==> src/rtl/predecode_queue.sv <==
// Small FIFO of fetched MIPS words. Each word is decoded at push time, so the consumer
// sees register fields, the extended immediate, the branch/jump target and the class flags straight from storage.
module predecode_queue #(
    parameter int unsigned DEPTH       = 4,
    parameter int unsigned BRANCH_BASE = 1
) (
    input  logic                    clk,
    input  logic                    reset,
    input  logic                    flush,
    input  logic                    in_valid,
    input  logic [31:0]             in_data,
    input  logic [31:0]             in_pc,
    output logic                    in_ready,
    output logic                    out_valid,
    input  logic                    out_ready,
    output logic [5:0]              out_opcode,
    output logic [4:0]              out_rs,
    output logic [4:0]              out_rt,
    output logic [4:0]              out_rd,
    output logic [4:0]              out_shamt,
    output logic [5:0]              out_funct,
    output logic [31:0]             out_imm,
    output logic [31:0]             out_pc,
    output logic [31:0]             out_target,
    output logic                    out_is_branch,
    output logic                    out_is_jump,
    output logic                    out_illegal,
    output logic [$clog2(DEPTH):0]  count
);

    localparam int unsigned AW = $clog2(DEPTH);
    localparam int unsigned CW = AW + 1;

    typedef struct packed {
        logic [5:0]  opcode;
        logic [4:0]  rs;
        logic [4:0]  rt;
        logic [4:0]  rd;
        logic [4:0]  shamt;
        logic [5:0]  funct;
        logic [31:0] imm;
        logic [31:0] pc;
        logic [31:0] target;
        logic        is_branch;
        logic        is_jump;
        logic        illegal;
    } entry_t;

    entry_t         mem [DEPTH];
    entry_t         dec;
    entry_t         head;
    logic [AW-1:0]  wr_ptr;
    logic [AW-1:0]  rd_ptr;
    logic           push;
    logic           pop;
    logic [31:0]    pc_plus4;
    logic [31:0]    imm_sext;
    logic [31:0]    br_base;

    assign in_ready  = (count != CW'(DEPTH));
    assign out_valid = (count != CW'(0));
    assign push      = in_valid && in_ready;
    assign pop       = out_valid && out_ready;

    assign pc_plus4  = in_pc + 32'd4;
    assign imm_sext  = {{16{in_data[15]}}, in_data[15:0]};
    assign br_base   = (BRANCH_BASE != 0) ? pc_plus4 : in_pc;

    // Decode the incoming word; fields are always captured, imm/target only for their classes.
    always_comb begin
        dec           = '0;
        dec.opcode    = in_data[31:26];
        dec.rs        = in_data[25:21];
        dec.rt        = in_data[20:16];
        dec.rd        = in_data[15:11];
        dec.shamt     = in_data[10:6];
        dec.funct     = in_data[5:0];
        dec.pc        = in_pc;
        case (in_data[31:26])
            6'b000000: ;
            6'b000010, 6'b000011: begin
                dec.is_jump = 1'b1;
                dec.target  = {pc_plus4[31:28], in_data[25:0], 2'b00};
            end
            6'b000100, 6'b000101: begin
                dec.is_branch = 1'b1;
                dec.imm       = imm_sext;
                dec.target    = br_base + {imm_sext[29:0], 2'b00};
            end
            6'b001001, 6'b001010, 6'b001011, 6'b100011, 6'b101011:
                dec.imm = imm_sext;
            6'b001100, 6'b001101, 6'b001110:
                dec.imm = {16'h0000, in_data[15:0]};
            6'b001111:
                dec.imm = {in_data[15:0], 16'h0000};
            default:
                dec.illegal = 1'b1;
        endcase
    end

    // Pointers and occupancy; reset outranks flush, flush outranks push/pop.
    always_ff @(posedge clk) begin
        if (reset || flush) begin
            wr_ptr <= '0;
            rd_ptr <= '0;
            count  <= '0;
        end else begin
            if (push) wr_ptr <= wr_ptr + AW'(1);
            if (pop)  rd_ptr <= rd_ptr + AW'(1);
            if (push && !pop)
                count <= count + CW'(1);
            else if (!push && pop)
                count <= count - CW'(1);
        end
    end

    // Entry storage is written once at push and never touched again.
    always_ff @(posedge clk) begin
        if (push && !reset && !flush)
            mem[wr_ptr] <= dec;
    end

    assign head          = out_valid ? mem[rd_ptr] : '0;
    assign out_opcode    = head.opcode;
    assign out_rs        = head.rs;
    assign out_rt        = head.rt;
    assign out_rd        = head.rd;
    assign out_shamt     = head.shamt;
    assign out_funct     = head.funct;
    assign out_imm       = head.imm;
    assign out_pc        = head.pc;
    assign out_target    = head.target;
    assign out_is_branch = head.is_branch;
    assign out_is_jump   = head.is_jump;
    assign out_illegal   = head.illegal;

endmodule

==> config.mk <==
export PLATFORM = asap7
export DESIGN_NAME = predecode_queue
export DESIGN_NICKNAME = d
export VERILOG_FILES = /design/src/rtl/predecode_queue.sv
export SDC_FILE = /design/constraint.sdc
export NUM_CORES = 1
export LEC_CHECK = 0
export ABC_CLOCK_PERIOD_IN_PS = 760
export BUFFER_PORTS_ARGS = -buffer_cell BUFx2_ASAP7_75t_R
export CAP_MARGIN = 40
export CORE_MARGIN = 1.2
export CORE_UTILIZATION = 61
export CORNER = TC
export DETAILED_ROUTE_END_ITERATION = 10
export GPL_TIMING_DRIVEN = 0
export PLACE_DENSITY = 0.94
export SYNTH_ARGS = -nofsm -noshare
export SYNTH_HDL_FRONTEND = slang
export SYNTH_SLANG_ARGS = --single-unit
==> constraint.sdc <==
# times in ps, capacitances in fF
create_clock -name clk -period 760 [get_ports clk]
set_clock_uncertainty 5 [all_clocks]
set_input_delay 190 -clock clk [delete_from_list [all_inputs] [get_ports clk]]
set_output_delay 190 -clock clk [all_outputs]
set_load 1 [all_outputs]
==> results of run 1 <==
==> power by group <==
group | internal [mW] | total (mW) | switching, mW
clock network | 0.303 | 0.598 | 0.295
logic | 0.281 | 0.475 | 0.194
registers | 1.02 | 1.11 | 0.0928
==> registers in the layout, indices dropped and copies added (netlist names), named ones only <==
name,cells
wr_ptr,2
count,3
mem,524
rd_ptr,2
==> routing by layer <==
metal	up-vias	share of wire, %
M7	-	0.12
M6	4	0.16
M3	2880	47
M1	11600	-
M5	15	3.6
M4	328	17
M2	16700	31
==> cell type report <==
| class | count | share of cell area [%] |
|---|---|---|
| Clock inverter | 6 | 0.240 |
| Clock buffer | 43 | 2.46 |
| Buffer | 284 | 4.76 |
| Inverter | 308 | 3.04 |
| Timing Repair Buffer | 187 | 3.08 |
| Multi-Input combinational cell | 2228 | 49.8 |
| Sequential cell | 533 | 35.1 |
| Tap cell | 238 | 1.57 |
==> cells by family (layout without fill, tap and decap cells) <==
family | Yosys count | after routing | synth area share, %
adder cells (fa/ha/maj) | 12 | 12 | 0.419
flip-flops | 533 | 533 | 37.9
XOR/XNOR | 67 | 67 | 2.62
AO/OA/AOI/OAI | 1098 | 1098 | 27.7
buffers and inverters | 592 | 828 | 8.42
AND/OR/NAND/NOR | 1051 | 1051 | 22.9
==> critical path, delay by kind of cell, from the launching register on <==
kind                   cells  cell delay (ps)
AND/OR/NAND/NOR            1               14
AO/OA/AOI/OAI              2               66
buffers and inverters      4              173
flip-flops                 1               59
==> cell usage in the layout (no fill, tap or decap), drive strengths merged <==
cell type    n
OA211      282
OR4          8
AOI221       2
AO211        1
BUF        514
AND4        32
INV        312
AO31         3
OA22         1
OA21       303
DFFHQN     533
NOR3         3
MAJ         10
AO21       414
CKINVDC      2
AOI21       24
OAI22        3
NOR2       193
AND5         7
NAND3        8
XOR2        21
AND2       224
OAI21       10
OR3         30
AO221        8
FA           2
XNOR2       46
NAND2      443
OR5          9
AOI211       5
AND3        83
AO32        10
OA221        1
OR2         11
AOI22       14
AO22        16
OA31         1
==> how the worst max path moves through the flow <==
stage	start	to	cells past startpoint
6_report	flop	out_target[30]	7
5_1_grt	flop	out_imm[13]	7
4_1_cts	flop	out_target[31]	7
3_5_place_dp	in_pc[13]	mem[0][31]	15
3_3_place_gp	in_pc[13]	mem[0][31]	15
2_1_floorplan	in_pc[6]	mem[0][31]	15
==> run metrics, run 1 <==
vias in the first global route 27,800; WL M4 1820 µm; Die X 28.3 µm; final setup margin 140 ps; Max-Cap Viols 0; WL final 10,500 µm; reg2reg end mem[1][106]; fin area 443 µm²; CP required 565 ps; GRT Total Usage 15.2%; H-Tree Level Count 1; min Tclk post-route 620 ps; num ports 205; total congestion overflow 0; Fin Hold WS 47.5 ps; Netlist Area Pre-Place 410 µm²; Setup Viol. Count Final 0; peak per-stage delay on the critical path 59 ps; busiest grt layer M2; # Post-CTS Setup Buffers 0; via count 31,600; placed wire-length estimate 7680 µm; post-route antenna net violation count 0; chip height 28.3 µm; dpl ws 60.3 ps; Worst Hold Path EP mem[2][25]; routed vias/inst 8.26; HP Class flop to flop; Post-synth top flop DFFHQNx1; clock-pin slew on the worst setup and hold paths 18 ps; Synth top area share 37.9%; Synth area leaders DFFHQNx1 38%, NAND2x1 9.4%, AO21x1 8.8%; DR iter-0 viols 849; Synthesized Nets 3,424; dpl cells 3,778; CTS max path bufs 3; non-filler cells, final 3,827; Die Area 803 µm²; Seq/Total Area, Yosys 37.9%; Tcrit/Tclk final 81.6%; area of the multi-input gates 220 µm²; WL/cell 2.74 µm; clock latency at the later pin of the worst-skew pair 105 ps; M2 wire length 3300 µm; CP startpoint kind flop; Critical-path top delay cell DFFHQNx1; CTS tree done; CTS Sinks 533; Slew Viols, Final 0; P per Cell Area 4940 nW/µm²; RSZ-0062 raised after global routing no; GP Congestion 0.631; grt M4 use 4.82%; yosys warns 1; Remaining DRCs 0; Final Core Density 66.8%; Most Frequent Cell on Critical Path BUFx2; Starting Density 61.9%; Layout Area Growth over Synthesis 7.92%; largest net degree at the start of global routing 25; Port Buffers 187; grt M3 use 30.9%; slew margin rel. 69.4%; Rows 95; top cells by count, synth 533 x DFFHQNx1, 442 x NAND2x1, 413 x AO21x1, 308 x INVx1, 303 x OA21x2; mean post-synth cell area 0.122 µm²; M2 Track Usage GR 34.9%; FF/Latch Area 155 µm²; Hold Fails Final Rpt 0; cts bufs inserted 28; post-CTS resize count 0; critical path endpoint category primary output; antenna cells 0; share of layout cells above drive strength 1 39.8%; number of nets in the layout 3,641; Max Fclk 1610 MHz; post-place instance area 431 µm²; R2R Path Start count[0]; Tot Pwr 2.19 mW; synthesized flop and latch total 533; Async SR Flop Fraction 0%; CP Class flop to primary output; Lkg Pwr 427 nW; fill count 3,292; CP max FO 10; min-delay src mem[2][25]; M3 Routed Length 4980 µm; Worst R2R Setup Slack 335 ps; Crit path arrival time 425 ps; Root Buffer BUFx8; Least-Margin Pin Slew 97.8 ps; setup tns final 0 ps; Max rail drop VDD 2.41 mV; Netlist cell types 43; Gate Count Post-Synth 3,353; CP cell instances BUFx2 > BUFx2 > BUFx2 > NAND2x1 > OA211x2 > OA21x2 > BUFx2; hold depth 1; R2R depth 10; Core ar. 663 µm²; status complete, no violations; cell taking the most area after synthesis DFFHQNx1; first-pass GRT wire length 15,500 µm; cts hold-fix bufs 0; top-count cell post-synth DFFHQNx1; DRT Pass-1 Iters 4
No activity file was read; power rests on OpenSTA's default activity.
==> run 2, diff against run 1 <==
- ABC_AREA: unset -> 1
- ABC_CLOCK_PERIOD_IN_PS: 760 -> 510
- CORE_UTILIZATION: 61 -> 55
- PLACE_DENSITY: 0.94 -> 0.9
- clock period: 760 -> 510 ps (I/O delays scaled with it)
==> run 2 against run 1 <==
Compared with the run above:
- worst hold slack worse by 6.1 ps
- via count is 7.1% lower
- sequential cell count unchanged
- critical endpoint is now out_imm[31]
- combinational power grew 50%
- critical path type unchanged
- critical path depth did not move
- clock-buffer cell count grew 1
- synthesized area fell by 2.5%
==> run metrics, run 2 <==
status complete, no violations; critical path endpoint category primary output; Clock power frac 27.1%; Max rail drop VDD 3.42 mV; Reg power frac 51.0%; min-delay src in_pc[2]; Synth top area share 38.8%; min Tclk post-route 501 ps; cell-internal power 2.35 mW; first-pass GRT wire length 14,700 µm; Port Buffers 170; CTS Sinks 533; Comb pwr share 21.9%; Setup Viol. Count Final 0; H-Tree Level Count 1; GP Congestion 0.636; Max-Cap Viols 0; Worst Hold Path EP mem[1][37]; CTS tree done; Netlist cell types 37; Remaining DRCs 0; Critical-path top delay cell DFFHQNx1; Slew Viols, Final 0; Net Sw Frac 27.5%; number of nets in the layout 3,444; Starting Density 55.7%; post-route antenna net violation count 0; non-filler cells, final 3,643; Layout Area Growth over Synthesis 8.31%; Tot Pwr 3.25 mW; total congestion overflow 0; RSZ-0062 raised after global routing no; DRT Pass-1 Iters 4; HP Class input port to flop; Final Core Density 60.3%; WL final 9940 µm; Net Sw Power 0.892 mW; antenna cells 0; Top Registers mem: 524 flops, count: 3 flops; Hold Fails Final Rpt 0; commonest cells after routing, fill and taps aside 897 x AO21x1, 533 x DFFHQNx1, 447 x NOR2x1; routed vias/inst 8.06; dpl cells 3,587; CP cell instances BUFx6f > BUFx4f > BUFx4f > AO21x1 > AO21x1 > AOI21x1 > BUFx2; post-place instance area 420 µm²; reg2reg end mem[0][67]; CP startpoint kind flop; Worst R2R Setup Slack 104 ps; CP max FO 10; Root Buffer BUFx8; Least-Margin Pin Slew 88.2 ps; Top Family by Delay on Critical Path buffers and inverters; Lkg Pwr 392 nW; via count 29,400; Async SR Flop Fraction 0%; mean post-synth cell area 0.126 µm²; peak per-stage delay on the critical path 64 ps; most common cell after layout, fill and taps aside AO21x1; cell taking the most area after synthesis DFFHQNx1; WP depth 7; Gate Count Post-Synth 3,169; CP Class flop to primary output; chip height 29.4 µm; top cells by count, synth 897 x AO21x1, 533 x DFFHQNx1, 449 x NOR2x1, 341 x AOI21x1, 241 x BUFx2; fill count 3,531; top-count cell post-synth AO21x1; Max Fclk 2000 MHz; slew margin rel. 72.4%; max reg flops 524; largest net degree at the start of global routing 26; synthesized flop and latch total 533; clock latency at the later pin of the worst-skew pair 104 ps; Crit path arrival time 369 ps; Core ar. 719 µm²; hold depth 2; num ports 205; yosys warns 1; vias in the first global route 26,100; placed wire-length estimate 7590 µm; R2R Path Start count[0]; Top reg by flops mem; cts bufs inserted 28; CP required 378 ps; Post-synth top flop DFFHQNx1; setup tns final 0 ps; Crit path buffers/inverters 4; Seq/Total Area, Yosys 38.8%; FF/Latch Area 155 µm²; Synth area leaders DFFHQNx1 39%, AO21x1 20%, AOI21x1 9.9%; share of layout cells above drive strength 1 24.0%; Netlist Area Pre-Place 400 µm²; DR iter-0 viols 619; Die X 29.4 µm; area of the multi-input gates 220 µm²; Rows 99; Die Area 863 µm²; WL/cell 2.73 µm; clock-pin slew on the worst setup and hold paths 19 ps; fin area 434 µm²; Synthesized Nets 3,240; Tcrit/Tclk final 98.3%; GRT Total Usage 13.4%; P per Cell Area 7490 nW/µm²; R2R depth 10; CTS max path bufs 3
-- run 2: cell count changes in the layout (fill, tap and decap cells not counted), moves of 32 or more --
cell     change
NOR2x1     +254
OA211x2    -281
NAND2x1    -340
INVx1      -202
AO21x1     +484
AOI21x1    +317
XNOR2x2     -36
OA21x2     -274
AND3x1      -61
BUFx2       -83
BUFx3       +32
OAI21x1     +43
-- run 2: worst max path at each step --
stage | to | from | slack, ps
after floorplan | mem[1][31] | in_pc[2] | -8
after global placement | mem[2][34] | in_pc[5] | -69
after detailed placement | mem[2][29] | in_pc[5] | -75
after CTS | out_imm[31] | flop | 3
after global routing | out_imm[16] | count[1] | 0.1
final | out_imm[31] | flop | 9
-- run 2: cell families after synthesis --
kind of cell	Yosys count	synth area share [%]
compound gates	1347	32.8
simple gates	846	19.6
flops	533	38.8
buf+inv	379	6.27
xor+xnor	58	2.33
fa+ha+maj	6	0.237
-- run 2: what timing repair did --
item,4_1_cts,5_1_grt
hold buffers,0,0
setup buffers,3,1
resized for setup,39,13
setup endpoints to repair,130,65
-- run 2: worst register-to-register path: cells and delay by family (launching register included) --
kind,cells,stage delay (ps)
DFF,1,55
AOI/OAI and AO/OA,1,25
and+or+nand+nor,5,132
buffers and inverters,4,174
-- run 2: area by class of cell --
type	count	area share, %
clock buffer	44	2.47
buffer	265	4.86
timing repair buffer	174	2.95
inverter	114	1.18
multi-input combinational	2257	50.7
tap	248	1.67
sequential	533	35.9
clock inverter	8	0.276
-- run 2: metal layers --
| metal | part of all wire [%] | GRT usage (%) | wire length, µm |
|---|---|---|---|
| M3 | 48 | 27.2 | 4790 |
| M5 | 3.4 | 2.87 | 339 |
| M6 | 0.040 | 0 | 4 |
| M7 | 0 | 0 | 0 |
| M4 | 15 | 3.57 | 1450 |
| M2 | 34 | 31.5 | 3360 |
-- run 2: power by group through the flow --
| stage | clock network [mW] | registers, mW | logic, mW |
|---|---|---|---|
| 2_1_floorplan | 0 | 1.69 | 0.609 |
| 3_5_place_dp | 0 | 1.70 | 0.703 |
| 3_3_place_gp | 0 | 1.70 | 0.694 |
| 4_1_cts | 0.872 | 1.66 | 0.709 |
| 5_1_grt | 0.909 | 1.66 | 0.742 |
| 6_report | 0.879 | 1.66 | 0.712 |
-- run 2: per-stage QoR --
stage	worst slack, ps	hold slack, ps
after floorplan	-8.11	44.3
after global placement	-68.7	46.1
after detailed placement	-75.1	47.0
after CTS	3.07	38.5
after global routing	0.103	36.6
final	8.83	41.4
==> run 3, diff against run 2 <==
- ABC_CLOCK_PERIOD_IN_PS: 510 -> 650
- CORE_UTILIZATION: 55 -> 65
- PLACE_DENSITY: 0.9 -> 0.95
- SLEW_MARGIN: unset -> 40
- clock period: 510 -> 650 ps (I/O delays scaled with it)
==> run 3 against run 2 <==
Compared with the run above:
- critical path depth is 1 lower
- combinational power is 22% lower
- die area is 14% lower
- sequential share of layout area is 0.31 points higher
- sequential cell count stayed put
- largest cell class unchanged
- via count is 1.4% higher
- clock-buffer cell count stayed put
==> run metrics, run 3 (synthesis gave the netlist of run 2 again) <==
reg2reg end mem[1][82]; setup tns final 0 ps; Starting Density 65.9%; Net Sw Frac 27.0%; Layout Area Growth over Synthesis 7.38%; # Post-CTS Setup Buffers 0; Worst R2R Setup Slack 227 ps; DR iter-0 viols 703; Max rail drop VDD 2.64 mV; R2R Path Start count[0]; CP cell instances AND3x1 > BUFx2 > BUFx2 > BUFx2 > AOI21x1 > BUFx2; H-Tree Level Count 1; Port Buffers 170; Worst Hold Path EP mem[3][4]; WL/cell 2.77 µm; routed vias/inst 8.34; antenna cells 0; placed wire-length estimate 7370 µm; max reg flops 524; Reg power frac 50.7%; largest net degree at the start of global routing 27; cell-internal power 1.87 mW; Tot Pwr 2.56 mW; total congestion overflow 0; commonest cells after routing, fill and taps aside 897 x AO21x1, 533 x DFFHQNx1, 449 x NOR2x1; Top reg by flops mem; hold depth 1; CTS max path bufs 3; min-delay src mem[3][4]; Tcrit/Tclk final 95.1%; Die Area 741 µm²; chip height 27.2 µm; P per Cell Area 5970 nW/µm²; most common cell after layout, fill and taps aside AO21x1; cts bufs inserted 27; Rows 91; Max Fclk 1620 MHz; Slew Viols, Final 0; via count 29,800; Max-Cap Viols 0; Critical-path top delay cell DFFHQNx1; critical path endpoint category primary output; Crit path arrival time 450 ps; cts hold-fix bufs 0; CP startpoint kind flop; Core ar. 608 µm²; Setup crit start count[0]; peak per-stage delay on the critical path 75 ps; GP Congestion 0.623; num ports 205; Top Registers mem: 524 flops, count: 3 flops; Least-Margin Pin Slew 137 ps; number of nets in the layout 3,439; CP required 483 ps; DRT Pass-1 Iters 4; status complete, no violations; Crit path buffers/inverters 4; CTS Sinks 533; GRT Total Usage 15.7%; clock latency at the later pin of the worst-skew pair 102 ps; HP Class flop to flop; CP max FO 10; Most Frequent Cell on Critical Path BUFx2; first-pass GRT wire length 14,700 µm; R2R depth 9; Setup Viol. Count Final 0; Clock power frac 27.6%; WL final 9880 µm; share of layout cells above drive strength 1 23.7%; Die X 27.2 µm; Comb pwr share 21.7%; Final Core Density 70.7%; Lkg Pwr 388 nW; RSZ-0062 raised after global routing no; CTS tree done; post-CTS resize count 0; Remaining DRCs 0; slew margin rel. 57.1%; Root Buffer BUFx8; clock-pin slew on the worst setup and hold paths 24 ps; min Tclk post-route 618 ps; Hold Fails Final Rpt 0; CP Class flop to primary output; fill count 2,812; vias in the first global route 26,400; Net Sw Power 0.692 mW; Top Family by Delay on Critical Path buffers and inverters; post-route antenna net violation count 0
-- run 3: cell count changes in the layout (fill, tap and decap cells not counted), sizes merged --
| cell | previous run | this run |
|---|---|---|
| BUF | 483 | 479 |
| CKINVDC | 2 | 0 |
| INV | 120 | 118 |
-- run 3: worst max path at each step --
stage                        endpoint  slack, ps  cells past startpoint
after global routing      out_imm[23]         31                      6
after floorplan            mem[0][33]         94                     17
after CTS                 out_imm[29]         52                      7
after global placement     mem[1][32]         31                     17
final                     out_imm[29]         32                      6
after detailed placement   mem[1][32]         25                     17
-- run 3: routing by layer --
| metal | global-route usage, % | wire length [µm] | share of wire [%] | up-vias |
|---|---|---|---|---|
| M7 | 0 | 0 | 0 | - |
| M6 | 0 | 5 | 0.051 | 0 |
| M5 | 2.63 | 297 | 3.0 | 6 |
| M4 | 4.32 | 1640 | 17 | 260 |
| M3 | 32.3 | 4790 | 48 | 2621 |
| M2 | 37.2 | 3150 | 32 | 15900 |
| M1 | - | - | - | 11000 |
-- run 3: power groups by stage --
stage	Sequential [mW]	Combinational, mW	Clock [mW]
6_report	1.30	0.557	0.708
5_1_grt	1.31	0.579	0.727
3_3_place_gp	1.33	0.542	0
2_1_floorplan	1.32	0.477	0
4_1_cts	1.30	0.553	0.700
3_5_place_dp	1.33	0.549	0
-- run 3: final cells by class --
| cell class | instances | area (µm²) | area share [%] |
|---|---|---|---|
| clock inverter | 4 | 0.379 | 0.0882 |
| buffer | 265 | 20.0 | 4.66 |
| inverter | 114 | 5.07 | 1.18 |
| sequential | 533 | 155 | 36.2 |
| timing repair buffer | 170 | 12.4 | 2.88 |
| tap | 182 | 5.31 | 1.23 |
| multi-input combinational | 2257 | 220 | 51.1 |
| clock buffer | 44 | 11.5 | 2.67 |
-- run 3: metrics by stage --
| step | area [µm²] | worst slack [ps] | std cells | hold WS (ps) |
|---|---|---|---|---|
| after global placement | 418 | 31.0 | 3521 | 46.2 |
| after detailed placement | 418 | 24.6 | 3521 | 46.4 |
| after floorplan | 400 | 93.6 | 3169 | 44.3 |
| final | 430 | 32.0 | 3569 | 46.5 |
| after global routing | 430 | 31.4 | 3569 | 48.0 |
| after CTS | 430 | 51.5 | 3569 | 46.3 |
